## config.mk

```make
export PLATFORM = ihp-sg13g2
export DESIGN_NAME = parking_ctrl_flat
export DESIGN_NICKNAME = d
export VERILOG_FILES = /design/src/rtl/parking_ctrl_if.sv /design/src/rtl/parking_ctrl.sv /design/src/flat_wrapper.sv
export SDC_FILE = /design/constraint.sdc
export NUM_CORES = 1
export LEC_CHECK = 0
export BUFFER_PORTS_ARGS = -buffer_cell sg13g2_buf_4
export CAP_MARGIN = 20
export CORE_UTILIZATION = 52
export DETAILED_ROUTE_END_ITERATION = 16
export MAX_ROUTING_LAYER = Metal4
export PLACE_DENSITY = 0.81
export RECOVER_POWER = 100
export SYNTH_ARGS = -nofsm -noshare
export SYNTH_HDL_FRONTEND = slang
export SYNTH_SLANG_ARGS = --single-unit
export TNS_END_PERCENT = 30
```

## constraint.sdc

```tcl
create_clock -name clk -period 1.3 [get_ports clk]
set_input_delay 0.26 -clock clk [delete_from_list [all_inputs] [get_ports clk]]
set_output_delay 0.26 -clock clk [all_outputs]
set_load 0.005 [all_outputs]
```

## src/rtl/parking_ctrl_if.sv

```systemverilog
`default_nettype none
// ---------------------------------------------------------------------------
// parking_ctrl_if : sensor/passcode inputs and gate/display outputs of
//                   the parking-entry controller.
// Revision 1.0
// ---------------------------------------------------------------------------
interface parking_ctrl_if #(
  parameter int PSD_W    = 32,
  parameter int CAPACITY = 8
);
  localparam int CNT_W = $clog2(CAPACITY + 1);

  logic             car;
  logic             f_sen;
  logic             b_sen;
  logic [PSD_W-1:0] psd;
  logic             psd_valid;
  logic             exit_sen;
  logic             gate;
  logic             e;
  logic             full;
  logic             alarm;
  logic [CNT_W-1:0] count;

  modport master (
    output car, f_sen, b_sen, psd, psd_valid, exit_sen,
    input  gate, e, full, alarm, count
  );

  modport slave (
    input  car, f_sen, b_sen, psd, psd_valid, exit_sen,
    output gate, e, full, alarm, count
  );
endinterface
`default_nettype wire

```

## src/rtl/parking_ctrl.sv

```systemverilog
`default_nettype none
// ---------------------------------------------------------------------------
// parking_ctrl : occupancy tracking, passcode check, retry lockout and gate
//                timeout for a parking-lot entry lane. All outputs registered.
// Revision 1.0
// ---------------------------------------------------------------------------
module parking_ctrl #(
  parameter int               PSD_W        = 32,
  parameter logic [PSD_W-1:0] PASSWORD     = PSD_W'(1359),
  parameter int               CAPACITY     = 8,
  parameter int               MAX_TRIES    = 3,
  parameter int               GATE_TIMEOUT = 16,
  parameter int               LOCK_CYCLES  = 32
) (
  input  logic          clk,
  input  logic          rst_n,
  parking_ctrl_if.slave bus
);

  localparam int CNT_W   = $clog2(CAPACITY + 1);
  localparam int RTY_W   = $clog2(MAX_TRIES + 1);
  localparam int TMR_MAX = ((GATE_TIMEOUT > LOCK_CYCLES) ? GATE_TIMEOUT : LOCK_CYCLES) - 1;
  localparam int TMR_W   = (TMR_MAX < 1) ? 1 : $clog2(TMR_MAX + 1);

  localparam logic [CNT_W-1:0] CAP_C     = CNT_W'(CAPACITY);
  localparam logic [RTY_W-1:0] TRIES_C   = RTY_W'(MAX_TRIES);
  localparam logic [TMR_W-1:0] GATE_LOAD = TMR_W'(GATE_TIMEOUT - 1);
  localparam logic [TMR_W-1:0] LOCK_LOAD = TMR_W'(LOCK_CYCLES - 1);

  typedef enum logic [1:0] {
    S_IDLE  = 2'd0,
    S_CHECK = 2'd1,
    S_OPEN  = 2'd2,
    S_LOCK  = 2'd3
  } state_t;

  state_t           state_q;
  logic             gate_q;
  logic             e_q;
  logic             alarm_q;
  logic             full_q;
  logic [CNT_W-1:0] count_q;
  logic [CNT_W-1:0] count_d;
  logic [RTY_W-1:0] retry_q;
  logic [RTY_W-1:0] retry_inc;
  logic [TMR_W-1:0] timer_q;
  logic             entry_ok;
  logic             exit_ok;

  // A simultaneous entry and exit cancel out; exits at zero are dropped.
  always_comb begin
    entry_ok  = (state_q == S_OPEN) && bus.b_sen;
    exit_ok   = bus.exit_sen && (count_q != '0);
    retry_inc = retry_q + 1'b1;
    count_d   = count_q;
    if (entry_ok && !exit_ok) begin
      count_d = count_q + 1'b1;
    end else if (!entry_ok && exit_ok) begin
      count_d = count_q - 1'b1;
    end
  end

  always_ff @(posedge clk) begin
    if (!rst_n) begin
      state_q <= S_IDLE;
      gate_q  <= 1'b0;
      e_q     <= 1'b0;
      alarm_q <= 1'b0;
      full_q  <= 1'b0;
      count_q <= '0;
      retry_q <= '0;
      timer_q <= '0;
    end else begin
      e_q     <= 1'b0;
      count_q <= count_d;
      full_q  <= (count_d == CAP_C);
      case (state_q)
        S_IDLE: begin
          gate_q  <= 1'b0;
          alarm_q <= 1'b0;
          if (bus.car && bus.f_sen && !full_q) begin
            state_q <= S_CHECK;
          end
        end
        S_CHECK: begin
          if (!bus.car) begin
            state_q <= S_IDLE;
            retry_q <= '0;
          end else if (bus.psd_valid) begin
            if (bus.psd == PASSWORD) begin
              state_q <= S_OPEN;
              gate_q  <= 1'b1;
              retry_q <= '0;
              timer_q <= GATE_LOAD;
            end else begin
              retry_q <= retry_inc;
              if (retry_inc == TRIES_C) begin
                state_q <= S_LOCK;
                alarm_q <= 1'b1;
                timer_q <= LOCK_LOAD;
              end
            end
          end
        end
        S_OPEN: begin
          // The car clearing the rear sensor beats a simultaneous timeout.
          if (bus.b_sen) begin
            state_q <= S_IDLE;
            gate_q  <= 1'b0;
            e_q     <= 1'b1;
          end else if (timer_q == '0) begin
            state_q <= S_IDLE;
            gate_q  <= 1'b0;
          end else begin
            timer_q <= timer_q - 1'b1;
          end
        end
        S_LOCK: begin
          gate_q <= 1'b0;
          if (timer_q == '0) begin
            state_q <= S_IDLE;
            alarm_q <= 1'b0;
            retry_q <= '0;
          end else begin
            timer_q <= timer_q - 1'b1;
          end
        end
        default: state_q <= S_IDLE;
      endcase
    end
  end

  assign bus.gate  = gate_q;
  assign bus.e     = e_q;
  assign bus.full  = full_q;
  assign bus.alarm = alarm_q;
  assign bus.count = count_q;

endmodule
`default_nettype wire

```

## src/flat_wrapper.sv

```systemverilog
// flat-port wrapper written by rule: the top's interface ports become plain ports
module parking_ctrl_flat 
#(
  parameter int               PSD_W        = 32,
  parameter logic [PSD_W-1:0] PASSWORD     = PSD_W'(1359),
  parameter int               CAPACITY     = 8,
  parameter int               MAX_TRIES    = 3,
  parameter int               GATE_TIMEOUT = 16,
  parameter int               LOCK_CYCLES  = 32
)
  (clk, rst_n, bus_car, bus_f_sen, bus_b_sen, bus_psd, bus_psd_valid, bus_exit_sen, bus_gate, bus_e, bus_full, bus_alarm, bus_count);
  parking_ctrl_if #(.PSD_W(PSD_W), .CAPACITY(CAPACITY)) bus_i ();
  input  logic clk;
  input  logic rst_n;
  input wire logic [$bits(bus_i.car)-1:0] bus_car;
  input wire logic [$bits(bus_i.f_sen)-1:0] bus_f_sen;
  input wire logic [$bits(bus_i.b_sen)-1:0] bus_b_sen;
  input wire logic [$bits(bus_i.psd)-1:0] bus_psd;
  input wire logic [$bits(bus_i.psd_valid)-1:0] bus_psd_valid;
  input wire logic [$bits(bus_i.exit_sen)-1:0] bus_exit_sen;
  output wire logic [$bits(bus_i.gate)-1:0] bus_gate;
  output wire logic [$bits(bus_i.e)-1:0] bus_e;
  output wire logic [$bits(bus_i.full)-1:0] bus_full;
  output wire logic [$bits(bus_i.alarm)-1:0] bus_alarm;
  output wire logic [$bits(bus_i.count)-1:0] bus_count;
  assign bus_i.car = bus_car;
  assign bus_i.f_sen = bus_f_sen;
  assign bus_i.b_sen = bus_b_sen;
  assign bus_i.psd = bus_psd;
  assign bus_i.psd_valid = bus_psd_valid;
  assign bus_i.exit_sen = bus_exit_sen;
  assign bus_gate = bus_i.gate;
  assign bus_e = bus_i.e;
  assign bus_full = bus_i.full;
  assign bus_alarm = bus_i.alarm;
  assign bus_count = bus_i.count;
  parking_ctrl #(.PSD_W(PSD_W), .PASSWORD(PASSWORD), .CAPACITY(CAPACITY), .MAX_TRIES(MAX_TRIES), .GATE_TIMEOUT(GATE_TIMEOUT), .LOCK_CYCLES(LOCK_CYCLES)) u_core (.clk(clk), .rst_n(rst_n), .bus(bus_i));
endmodule
```

== Yosys cells after proc, flatten, opt, wreduce, memory -nomap -nowiden ==
Index checks and enable logic that the tools add are counted.

* Register bits after elaboration: 17
* Input bits: 39
* Output and inout bits: 8
* Word-level logic and storage cells: 86

* Add/subtract/negate cells: 4
* Equal/unequal tests: 18
* Multiplexer cells: 34
* Reductions and logical operators: 22

{| class="wikitable"
|+ Operators with widths
! cell !! count
|-
| 32-bit by 11-bit == test with 1-bit output (second input constant) || 1
|-
| 5-bit two-way mux || 6
|-
| 2-bit two-way mux || 11
|-
| 5-bit case mux with 3 select lines || 1
|-
| 1-bit two-way mux || 10
|-
| 4-bit two-way mux || 2
|-
| 2-bit by 1-bit != test with 1-bit output (second input constant) || 4
|-
| 2-bit != test (second input constant) || 4
|-
| 2-bit case mux with 4 select lines || 1
|-
| 2-bit == test (second input constant) || 3
|-
| 1-bit logical AND || 6
|-
| 3-bit != test (second input constant) || 2
|-
| 1-bit case mux with 3 select lines || 2
|-
| 3-bit AND reduction || 2
|-
| 6-bit AND reduction || 1
|-
| 3-bit nonzero test || 2
|-
| 5-bit zero test || 1
|-
| 5-bit AND reduction || 1
|-
| 5-bit by 1-bit subtractor with 5-bit output (second input constant) || 1
|-
| 4-bit by 1-bit adder with 4-bit output (second input constant) || 1
|-
| 4-bit == test (second input constant) || 1
|-
| 4-bit by 2-bit != test with 1-bit output (second input constant) || 1
|-
| 2-bit case mux with 2 select lines || 1
|-
| 4-bit AND reduction || 1
|-
| other kinds (10) || 12
|}

== Longest topological paths before layout ==
Gate-level depths: netlist (run 1).

* Depth after elaboration: 7
* Gate-level depth with buffers: 6
* Mapped depth without buffers: 5

== Worst setup path before layout (run 1) ==
No wires, ideal clock.

* Path kind: input to register
* From: input bus_psd[12]
* To: register u_core.timer_q[1]
* Setup time: 139 ps
* Arrival time: 981 ps
* Path slack: 180 ps
* Cell stages on the path: 5
* Cell sequence: nor4_2 nand4_1 nor3_2 o21ai_1 a221oi_1

* Longest elaborated chain between the ends: 5
* Elaborated cells between the ends (all ways): 7
* Classes of those cells: eq/ne: 2; mux: 4; reduce/logical: 1

{| class="wikitable"
|+ Ends and longest elaborated chain
! what !! RTL line !! source
|-
| start: declaration || flat_wrapper.sv:18 || <nowiki>input wire logic [$bits(bus_i.psd)-1:0] bus_psd;</nowiki>
|-
| 32-bit by 11-bit == test with 1-bit output (*) || parking_ctrl.sv:90 || <nowiki>if (bus.psd == PASSWORD) begin</nowiki>
|-
| 5-bit two-way mux || parking_ctrl.sv:90 ||
|-
| 5-bit two-way mux || parking_ctrl.sv:89 || <nowiki>end else if (bus.psd_valid) begin</nowiki>
|-
| 5-bit two-way mux || parking_ctrl.sv:86 || <nowiki>if (!bus.car) begin</nowiki>
|-
| 5-bit case mux with 3 select lines || parking_ctrl.sv:77 || <nowiki>case (state_q)</nowiki>
|-
| end signal: assignment || parking_ctrl.sv:115 || <nowiki>timer_q <= timer_q - 1'b1;</nowiki>
|-
| end signal: assignment || parking_ctrl.sv:125 || <nowiki>timer_q <= timer_q - 1'b1;</nowiki>
|-
| end: declaration || parking_ctrl.sv:46 || <nowiki>logic [TMR_W-1:0] timer_q;</nowiki>
|}

Every way passes the cells marked *; elsewhere a longest branch is shown, timed or not. The select of a mux whose other input is x is not followed.
A chain may end at the register's enable or synchronous reset.

== Worst setup path after layout (run 1) ==
* From: register u_core.state_q[0]
* To: register u_core.count_q[2], in the netlist u_core.bus.count[2]

* Longest elaborated chain between the ends: 6
* Elaborated cells between the ends (all ways): 7
* Classes of those cells: eq/ne: 1; mux: 2; reduce/logical: 4

{| class="wikitable"
|+ Ends and longest elaborated chain
! what !! RTL line !! source
|-
| start: declaration || parking_ctrl.sv:37 || <nowiki>state_t state_q;</nowiki>
|-
| start signal: assignment || parking_ctrl.sv:65 || <nowiki>state_q <= S_IDLE;</nowiki>
|-
| start signal: assignment || parking_ctrl.sv:82 || <nowiki>state_q <= S_CHECK;</nowiki>
|-
| start signal: assignment || parking_ctrl.sv:87 || <nowiki>state_q <= S_IDLE;</nowiki>
|-
| 2-bit == test (*) || parking_ctrl.sv:52 || <nowiki>entry_ok = (state_q == S_OPEN) && bus.b_sen;</nowiki>
|-
| 1-bit logical AND (*) || parking_ctrl.sv:52 ||
|-
| 1-bit zero test || parking_ctrl.sv:58 || <nowiki>end else if (!entry_ok && exit_ok) begin</nowiki>
|-
| 1-bit logical AND || parking_ctrl.sv:58 ||
|-
| 4-bit two-way mux || parking_ctrl.sv:58 ||
|-
| 4-bit two-way mux (*) || parking_ctrl.sv:56 || <nowiki>if (entry_ok && !exit_ok) begin</nowiki>
|-
| end signal: assignment || parking_ctrl.sv:75 || <nowiki>count_q <= count_d;</nowiki>
|-
| end: declaration || parking_ctrl.sv:42 || <nowiki>logic [CNT_W-1:0] count_q;</nowiki>
|}

Every way passes the cells marked *; elsewhere a longest branch is shown, timed or not.

==> impl_summary.txt, run 1 <==
----------------------------------------------------
[Yosys]
  Post-Synthesis Cells ... 164
  Synth Cell Area ... 2250 um^2
  FF+latch count, synth ... 17
  Sequential cell area fraction in the yosys report ... 37.0%
  Mean area per synthesized cell ... 13.7 um^2
  Number of warnings printed during yosys synthesis ... 1
  Library cells used by synthesis ... 28

[Routing]
  Overall via count from detail_route ... 1,478
  Number of design-rule violations left by the first detailed-router iteration ... 152
  Ratio of routed vias to standard cells ... 6.11
  DR DRC count ... 0
  Detailed-route wire length ... 5.71 mm
  Post-detailed-route count of antenna-violating nets ... 0
  Routed WL per cell ... 23.6 um
  First-pass DRT Iterations ... 4

[Min path]
  Min-Delay Path Depth ... 3
  Startpoint of the worst hold path ... rst_n
  Class of the most critical hold timing path ... input port to register
  Sink of the worst hold path ... u_core.state_q[1]

[Power]
  Peak supply drop ... 0.00275 V
  Leakage ... 81.5 nW
  Total power divided by cell area ... 342 nW/um^2

[Final layout]
  Fin nets ... 280
  Storage element area ... 833 um^2
  Layout cell share with drive strength beyond 1 ... 21.5%
  Area used by multi-input combinational logic ... 1300 um^2
  Antenna Cells ... 0
  Area growth, synth to finish ... 40.2%
  Non-filler cells in the finished layout ... 242
  Fill count ... 213

[Critical path]
  Startpoint type of the worst setup path ... register
  Setup slack, reg-to-reg ... 0.05 ns
  CP Depth ... 7
  Endpoint of the worst-slack reg-to-reg timing path ... u_core.bus.count[2]
  Worst R2R Start ... u_core.state_q[0]
  Crit-path slowest cell ... sg13g2_dfrbpq_1
  Largest delay contributor family on the critical path ... buffers and inverters
  CP peak stage delay ... 0.27 ns
  Critical path cell sequence ... nand3b_1 -> buf_1 -> buf_1 -> nand2_1 -> mux2_1 -> a221oi_1 -> nor2_1
  Critical path class ... register to register
  CP required ... 1.38 ns
  Critical Path Sink Type ... register
  WP data arrival ... 1.33 ns
  Largest driver fanout on the critical path ... 8
  Buffers & Inverters on Critical Path ... 2
  Cell occurring most often along the worst timing path ... sg13g2_buf_1
  Cell count of the worst reg-to-reg path ... 7
  Worst Setup SP ... u_core.state_q[0]

[STA]
  Setup repair after global routing missed its margin ... yes
  Max-slew violation count ... 0
  Total of endpoints with negative setup slack in the final report ... 0
  Worst clock skew ... 0.0104 ns
  Setup TNS ... 0 ns
  Shortest clock period the worst path allows after layout ... 1.25 ns
  Worst slew pin tran ... 0.211 ns
  Pins over their fanout limit ... 0
  Max-Slew Margin vs Limit ... 91.6%
  Top achievable clock speed ... 797 MHz
  Period utilisation layout ... 96.5%
  Final Hold Fails ... 0

[Clock network]
  Register clock-pin slew on the reported worst setup and hold paths ... 0.06 ns
  TritonCTS Buffers ... 5
  CTS tree ... built
  Post-cts repair resize count ... 0
  Source-to-sink clock delay at the later pin of the worst-skew pair ... 0.19 ns
  Clock Sinks ... 17
  H-tree lvl count ... 2
  Clk root buf ... sg13g2_buf_2
  Clock Tree Buf Depth ... 2

[Die]
  Starting utilization of the core area ... 53.6%
  Area of the die ... 10,200 um^2
  Number of placed I/O pins ... 47
  Placeable core region ... 4190 um^2
  Num rows ... 17
  Well tap count ... 0
  Die span in y ... 101 um
  Width of the chip ... 101 um

[Flow run]
  Number of violations of the max-capacitance limit ... 0

[GRT]
  Total gr overflow ... 0
  Vias in the first global route ... 1,449
  Largest net degree at the start of global routing ... 9
  GR Util All Layers ... 11.6%
  Antenna violations before repair ... 0
  Global-route wire length before repair ... 8.99 mm

[Placed design]
  Post-DP HPWL ... 4.72 mm
  Input/output buffers ... 46
  Cell count after placement ... 232
  Global placement routability congestion ... 0.608

[Status]
  Status ... complete, no violations

----------------------------------------------------
-- worst reg2reg max path, delay by kind of cell, from the launching register on --
family                 cells  stage delay [ns]
multiplexers               1             0.13
AO/OA/AOI/OAI              1             0.17
AND/OR/NAND/NOR            3             0.26
buffers and inverters      2             0.31
flip-flops                 1             0.27
-- Yosys cell counts --
cell	number	area share (%)
sg13g2_dfrbpq_1	17	37
sg13g2_a21oi_1	14	5.7
sg13g2_a221oi_1	6	3.9
sg13g2_nand2_1	13	4.2
sg13g2_o21ai_1	22	8.9
sg13g2_nand4_1	6	2.9
sg13g2_buf_2	1	0.40
sg13g2_and4_1	1	0.65
sg13g2_buf_1	5	1.6
sg13g2_nor2_1	14	4.5
sg13g2_nand2b_1	5	2.0
sg13g2_or4_1	1	0.65
sg13g2_a21o_1	2	1.1
sg13g2_or3_2	1	0.65
sg13g2_nand3_1	6	2.4
sg13g2_xnor2_1	2	1.3
sg13g2_nor3_1	7	2.8
sg13g2_nand3b_1	2	1.1
sg13g2_inv_1	12	2.9
sg13g2_tiehi	1	0.32
sg13g2_nor4_2	5	4.8
sg13g2_a22oi_1	3	1.4
sg13g2_nor3_2	2	1.5
sg13g2_or2_1	2	0.81
sg13g2_and2_1	3	1.2
sg13g2_and3_1	2	1.1
sg13g2_nor2b_1	8	3.2
sg13g2_mux2_1	1	0.81
-- state kept, by name (all words and copies together) (netlist names) --
name	count
u_core.bus.alarm	1
u_core.state_q	2
u_core.bus.count	4
u_core.retry_q	2
u_core.bus.full	1
u_core.bus.gate	1
u_core.timer_q	5
u_core.bus.e	1
-- how the worst max path moves through the flow --
| stage | to | slack (ns) |
|---|---|---|
| 6_report | u_core.bus.count[2] | 0.05 |
| 5_1_grt | u_core.timer_q[3] | -0.05 |
| 4_1_cts | u_core.bus.full | 0.1 |
| 3_5_place_dp | u_core.bus.full | 0.06 |
| 3_3_place_gp | u_core.timer_q[4] | 0.08 |
| 2_1_floorplan | u_core.timer_q[1] | 0.18 |
-- kinds of logic after synthesis --
group / after synthesis / share of synthesized area [%]
simple gates: 78 / 34.6
compound gates: 47 / 21.0
buf+inv: 18 / 4.92
flops: 17 / 37.0
xor+xnor: 2 / 1.29
mux: 1 / 0.807
other cells: 1 / 0.323
-- per-stage QoR --
stage	hold WS [ns]	util, %	total power, mW	area, um^2	worst slack, ns
after CTS	0.243	74.8	1.08	3140	0.0964
after detailed placement	0.315	73.3	0.870	3080	0.0572
after global placement	0.294	73.3	0.866	3080	0.0796
after floorplan	0.270	-	0.784	2360	0.180
after global routing	0.244	75.1	1.11	3150	-0.0536
final	0.248	75.1	1.08	3150	0.0457
-- layer usage --
metal	up-vias	routed length [um]	track usage, %
Metal5	-	0	-
Metal4	0	451	0.648
Metal3	84	2080	10.4
Metal2	657	3180	24.2
Metal1	737	-	-
-- layout by cell type, fill, tap and decap left out, types with 5 or more instances in the layout --
cell,Yosys,layout
sg13g2_o21ai_1,22,22
sg13g2_nor2_1,14,14
sg13g2_tiehi,1,17
sg13g2_nor3_1,7,7
sg13g2_nor4_2,5,5
sg13g2_a21oi_1,14,14
sg13g2_dfrbpq_1,17,17
sg13g2_inv_1,12,15
sg13g2_buf_4,0,38
sg13g2_buf_1,5,13
sg13g2_nand2_1,13,13
sg13g2_nand4_1,6,6
sg13g2_a221oi_1,6,6
sg13g2_nor2b_1,8,8
sg13g2_buf_2,1,6
sg13g2_dlygate4sd2_1,0,8
sg13g2_nand3_1,6,6
sg13g2_nand2b_1,5,5
-- cell type report --
type / count / area share (%)
Multi-Input combinational cell: 128 / 41.2
Sequential cell: 17 / 26.4
Clock inverter: 3 / 0.518
Tie cell: 17 / 3.91
Clock buffer: 5 / 1.44
Timing Repair Buffer: 60 / 24.5
Inverter: 12 / 2.07
-- power breakdown --
| part | internal (mW) | total, mW | switching (mW) |
|---|---|---|---|
| clock | 0.0836 | 0.218 | 0.134 |
| sequential | 0.711 | 0.717 | 0.00525 |
| combinational | 0.0804 | 0.145 | 0.0643 |
| total | 0.875 | 1.08 | 0.204 |
-- timing repair --
action,in CTS,in global routing
endpoints found under the setup margin,0,2
hold buffers,0,0
setup buffers,0,2
Power figures use the tool's default switching activity.
==> run 2, diff against run 1 <==
CORE_MARGIN = 25   (was default)
==> run 2 against run 1 <==
Compared with the run above: worst hold slack better by 0.0033 ns; via count is 5.0% lower; clock skew hardly changed; cell area is 0.29% lower; largest cell class unchanged; largest power group unchanged.
==> impl_summary.txt, run 2 (same netlist as run 1, synthesis figures left out) <==
----------------------------------------------------
[Critical path]
  Worst R2R Start ... u_core.timer_q[0]
  Critical Path Sink Type ... register
  Setup slack, reg-to-reg ... 0.14 ns
  Largest driver fanout on the critical path ... 6
  WP data arrival ... 1.23 ns
  Worst Setup SP ... u_core.timer_q[0]
  CP required ... 1.37 ns
  Startpoint type of the worst setup path ... register
  Critical path class ... register to register

[Routing]
  DR WL Metal4 ... 202 um
  Routed WL per cell ... 24.1 um
  Overall via count from detail_route ... 1,404
  DR DRC count ... 0
  Wire length on Metal2 ... 3.51 mm
  Number of design-rule violations left by the first detailed-router iteration ... 130
  First-pass DRT Iterations ... 4
  Post-detailed-route count of antenna-violating nets ... 0
  Detailed-route wire length ... 5.78 mm
  Routed Metal3 length ... 2.06 mm
  Ratio of routed vias to standard cells ... 5.85

[STA]
  Pins over their fanout limit ... 0
  Worst slew pin tran ... 0.212 ns
  Shortest clock period the worst path allows after layout ... 1.16 ns
  Total of endpoints with negative setup slack in the final report ... 0
  Setup repair after global routing missed its margin ... no
  Top achievable clock speed ... 862 MHz
  Max-slew violation count ... 0
  Worst clock skew ... 0.0101 ns
  Setup TNS ... 0 ns
  Max-Slew Margin vs Limit ... 91.6%
  Final Hold Fails ... 0
  Period utilisation layout ... 89.2%

[Placed design]
  Post-DP HPWL ... 4.96 mm
  Global placement routability congestion ... 0.574
  Input/output buffers ... 46

[Die]
  Area of the die ... 13,400 um^2
  Number of placed I/O pins ... 47
  Width of the chip ... 116 um
  Placeable core region ... 4190 um^2
  Well tap count ... 0
  Starting utilization of the core area ... 53.6%
  Num rows ... 17
  Die span in y ... 116 um

[GRT]
  Antenna violations before repair ... 0
  Global-route wire length before repair ... 9.17 mm
  Vias in the first global route ... 1,420
  Largest net degree at the start of global routing ... 9
  GR Util All Layers ... 8.34%
  Total gr overflow ... 0

[Final layout]
  Fin nets ... 278
  Max reg flops ... 5
  Top library cells by usage in the layout, fill and taps aside ... sg13g2_buf_4 (39), sg13g2_o21ai_1 (22), sg13g2_dfrbpq_1 (17), sg13g2_tiehi (17), sg13g2_inv_1 (15)
  Antenna Cells ... 0
  Share of the core filled with cells in the final layout ... 74.9%
  Area growth, synth to finish ... 39.8%
  Layout cell share with drive strength beyond 1 ... 21.7%
  Largest reg by FF count ... u_core.timer_q
  Most common cell after layout, fill and taps aside ... sg13g2_buf_4

[Clock network]
  CTS tree ... built
  Clock Tree Buf Depth ... 2
  Count of hold-fix buffers inserted at cts ... 0
  Register clock-pin slew on the reported worst setup and hold paths ... 0.06 ns
  TritonCTS Buffers ... 5
  Clock Sinks ... 17
  Source-to-sink clock delay at the later pin of the worst-skew pair ... 0.19 ns
  Number of buffers added for setup after CTS ... 0
  H-tree lvl count ... 2
  Clk root buf ... sg13g2_buf_2
  Post-cts repair resize count ... 0

[Min path]
  Class of the most critical hold timing path ... input port to register
  Startpoint of the worst hold path ... bus_car

[Power]
  Leakage ... 81.5 nW
  Total power divided by cell area ... 338 nW/um^2
  Peak supply drop ... 0.00407 V

[Flow run]
  Number of violations of the max-capacitance limit ... 0

[Status]
  Status ... complete, no violations

----------------------------------------------------
## run 2: where the power goes
group          switching, mW  internal [mW]
sequential           0.00371          0.713
clock                  0.119         0.0833
combinational         0.0641         0.0804
total                  0.187          0.876
## run 2: stage by stage
| step | instances | setup slack (ns) | power (mW) | hold slack [ns] | area [um^2] |
|---|---|---|---|---|---|
| 2_1_floorplan | 180 | 0.180 | 0.784 | 0.270 | 2360 |
| 6_report | 240 | 0.140 | 1.06 | 0.251 | 3140 |
| 4_1_cts | 240 | 0.150 | 1.07 | 0.245 | 3140 |
| 5_1_grt | 240 | 0.0171 | 1.10 | 0.235 | 3140 |
| 3_5_place_dp | 232 | 0.0373 | 0.870 | 0.307 | 3080 |
| 3_3_place_gp | 232 | 0.102 | 0.866 | 0.296 | 3080 |
## run 2: area by class of cell
class / count / area, um^2
multi-input cells: 128 / 1300
fillers: 212 / 1050
flip-flops and latches: 17 / 833
repair buffers: 58 / 762
tie cells: 17 / 123
inverters: 12 / 65.3
clock buffers: 5 / 45.4
clock inverters: 3 / 16.3
## run 2: layer usage
layer   GRT usage [%]  share of wire (%)
Metal5              -                  0
Metal4         0.0683                3.5
Metal3           7.67                 36
Metal2           17.5                 61
## run 2: critical path, stage by stage, from the launching register on
cell,delay (ns)
sg13g2_dfrbpq_1,0.23
sg13g2_or4_1,0.29
sg13g2_nor2_1,0.18
sg13g2_nor2_1,0.15
sg13g2_o21ai_1,0.12
sg13g2_a21oi_1,0.08
## run 2: final timing paths
check / cells after the start / endpoint
hold / removal: 3 / u_core.state_q[0]
hold reg to reg: 2 / u_core.timer_q[3]
setup reg to reg: 5 / u_core.retry_q[0]
setup / recovery: 5 / u_core.retry_q[0]
==> run 3, diff against run 2 <==
ABC_AREA = 1   (was default)
CORE_UTILIZATION = 53   (was 52)
PLACE_DENSITY = 0.8   (was 0.81)
==> run 3 against run 2 <==
Compared with the run above: non-clock buffer count fell by 9; area after synthesis rose by 10%; combinational power rose to 5.5 times the previous value; cell count rose by 22%; global-route usage fell by 1.0 points; critical path type unchanged; largest power group unchanged.
==> impl_summary.txt, run 3 <==
----------------------------------------------------
[Yosys]
  Mean area per synthesized cell ... 11.2 um^2
  Library cells used by synthesis ... 24
  Flip-flop cell with the highest count after synthesis ... sg13g2_dfrbpq_1
  Synth Cell Area ... 2480 um^2
  Most numerous cell types in the synthesized netlist ... sg13g2_nand2_1 (42), sg13g2_inv_1 (39), sg13g2_nor2_1 (37)
  FF+latch count, synth ... 17
  Count leader, synth ... sg13g2_nand2_1
  Cell taking the most area after synthesis ... sg13g2_dfrbpq_1
  Number of warnings printed during yosys synthesis ... 1
  Sequential cell area fraction in the yosys report ... 33.5%
  Leading cell types by total area after synthesis ... sg13g2_dfrbpq_1 (34%), sg13g2_nand2_1 (12%), sg13g2_nor2_1 (11%)
  Top-area cell type share of the netlist area ... 33.5%
  Post-Synthesis Cells ... 221

[Critical path]
  Worst Setup SP ... u_core.state_q[1]
  Worst R2R Start ... u_core.state_q[1]
  WP data arrival ... 1.23 ns
  Critical path class ... register to register
  Startpoint type of the worst setup path ... register
  Critical path cell sequence ... inv_2 -> buf_1 -> nor2_2 -> inv_4 -> a21oi_2 -> nand2_2 -> nand2_1 -> nand2_1 -> nor2b_1
  CP required ... 1.37 ns
  Cell occurring most often along the worst timing path ... sg13g2_nand2_1
  Largest driver fanout on the critical path ... 7
  Largest delay contributor family on the critical path ... simple AND/OR/NAND/NOR gates
  Critical Path Sink Type ... register
  Crit-path slowest cell ... sg13g2_dfrbpq_1
  Buffers & Inverters on Critical Path ... 3
  CP peak stage delay ... 0.27 ns

[Final layout]
  Largest reg by FF count ... u_core.timer_q
  Fin nets ... 331
  Storage element area ... 835 um^2
  Top library cells by usage in the layout, fill and taps aside ... sg13g2_inv_1 (42), sg13g2_nand2_1 (42), sg13g2_buf_4 (41), sg13g2_nor2_1 (37), sg13g2_tiehi (17)
  Final std cell area, no fill ... 3350 um^2
  Area growth, synth to finish ... 34.7%
  Antenna Cells ... 0
  Fill count ... 216
  Layout cell share with drive strength beyond 1 ... 23.9%
  Non-filler cells in the finished layout ... 293
  Area used by multi-input combinational logic ... 1390 um^2
  Max reg flops ... 5

[STA]
  Max-slew violation count ... 0
  Worst clock skew ... 0.00160 ns
  Pins over their fanout limit ... 0
  Final worst hold slack ... 0.236 ns
  Worst slew pin tran ... 0.229 ns
  Slack of the critical path ... 0.139 ns
  Period utilisation layout ... 89.3%
  Shortest clock period the worst path allows after layout ... 1.16 ns
  Setup repair after global routing missed its margin ... yes
  Final Hold Fails ... 0
  Total of endpoints with negative setup slack in the final report ... 0
  Top achievable clock speed ... 862 MHz
  Max-Slew Margin vs Limit ... 90.9%

[Placed design]
  Post-Place Worst Slack ... 0.0313 ns
  Dpl cell area ... 3270 um^2
  Cell count after placement ... 284
  Post-DP HPWL ... 4.62 mm
  Input/output buffers ... 46
  Global placement routability congestion ... 0.655

[Routing]
  First-pass DRT Iterations ... 4
  Ratio of routed vias to standard cells ... 4.98
  Routed WL per cell ... 17.8 um
  DR DRC count ... 0
  Overall via count from detail_route ... 1,459
  Detailed-route wire length ... 5.21 mm
  Number of design-rule violations left by the first detailed-router iteration ... 43
  Post-detailed-route count of antenna-violating nets ... 0

[Power]
  Total power divided by cell area ... 600 nW/um^2
  Leakage ... 79.5 nW
  Peak supply drop ... 0.00885 V

[GRT]
  Global-route wire length before repair ... 8.27 mm
  Antenna violations before repair ... 0
  Largest net degree at the start of global routing ... 8
  GR Util All Layers ... 7.34%
  Total gr overflow ... 0
  Vias in the first global route ... 1,481

[Clock network]
  CTS tree ... built
  Clock Tree Buf Depth ... 2
  Register clock-pin slew on the reported worst setup and hold paths ... 0.05 ns
  Source-to-sink clock delay at the later pin of the worst-skew pair ... 0.18 ns
  Clk root buf ... sg13g2_buf_2
  Clock Sinks ... 17
  H-tree lvl count ... 2
  Count of hold-fix buffers inserted at cts ... 0
  TritonCTS Buffers ... 5

[Die]
  Num rows ... 17
  Starting utilization of the core area ... 57.1%
  Number of placed I/O pins ... 47
  Well tap count ... 0
  Die span in y ... 118 um
  Placeable core region ... 4350 um^2
  Width of the chip ... 118 um
  Area of the die ... 14,000 um^2

[Min path]
  Class of the most critical hold timing path ... input port to register
  Startpoint of the worst hold path ... rst_n

[Flow run]
  Number of violations of the max-capacitance limit ... 0

[Status]
  Status ... complete, no violations

----------------------------------------------------
[run 3: cell count changes after synthesis, moves of 4 or more]
cell and change:
sg13g2_buf_1 -4, sg13g2_nand2_1 +29, sg13g2_nor4_1 +4, sg13g2_nor3_1 -5
sg13g2_inv_1 +27, sg13g2_o21ai_1 -15, sg13g2_nor4_2 -5, sg13g2_nand3_1 +10
sg13g2_nor2b_1 -5, sg13g2_nand2_2 +4, sg13g2_nor2_2 +12, sg13g2_nor2_1 +23
sg13g2_a221oi_1 -6
[run 3: tightest hold or removal path, delay by kind of cell]
family / cells / cell delay, ns
AOI/OAI and AO/OA: 2 / 0.07
buffers and inverters: 1 / 0.07
[run 3: logic make-up (layout without fill, tap and decap cells)]
group / count (synthesis) / in the layout / synth area share, %
other: 1 / 17 / 0.292
buffers and inverters: 44 / 100 / 10.2
AND/OR/NAND/NOR: 133 / 133 / 45.1
XOR/XNOR: 3 / 3 / 1.75
flip-flops: 17 / 17 / 33.5
AO/OA/AOI/OAI: 23 / 23 / 9.13
[run 3: repair_timing]
| action | in CTS | in global routing |
|---|---|---|
| setup buffers | 0 | 1 |
| setup endpoints to repair | 0 | 3 |
| gates resized for setup | 0 | 1 |
[run 3: power by group]
| group | switching [mW] | internal [mW] | total, mW |
|---|---|---|---|
| clock | 0.116 | 0.0832 | 0.199 |
| sequential | 0.0918 | 0.921 | 1.01 |
| combinational | 0.447 | 0.348 | 0.795 |
[run 3: final timing paths]
path / to / slack [ns] / cells past startpoint
max: u_core.timer_q[4] / 0.14 / 9
min reg2reg: u_core.bus.alarm / 0.29 / 2
max reg2reg: u_core.timer_q[4] / 0.14 / 9
min: u_core.bus.gate / 0.24 / 3
[run 3: area by class of cell]
type,count,share of cell area [%]
tie,17,3.69
inverter,43,7.32
sequential,17,24.9
multi-input combinational,159,41.6
timing repair buffer,49,20.6
clock buffer,5,1.36
clock inverter,3,0.488
[run 3: per-layer routing]
layer	vias to the layer above	global-route usage [%]	wire (um)
Metal3	12	8.42	2190
Metal1	826	-	-
Metal4	0	0	57
Metal5	-	-	0
Metal2	621	13.3	2960
[run 3: stage by stage]
step	setup TNS (ns)	power (mW)	utilization [%]
6_report	0	2.01	76.9
5_1_grt	-0.00889	2.17	76.9
4_1_cts	0	2.00	76.7
3_5_place_dp	0	1.80	75.3
3_3_place_gp	0	1.79	75.3
2_1_floorplan	0	1.55	-
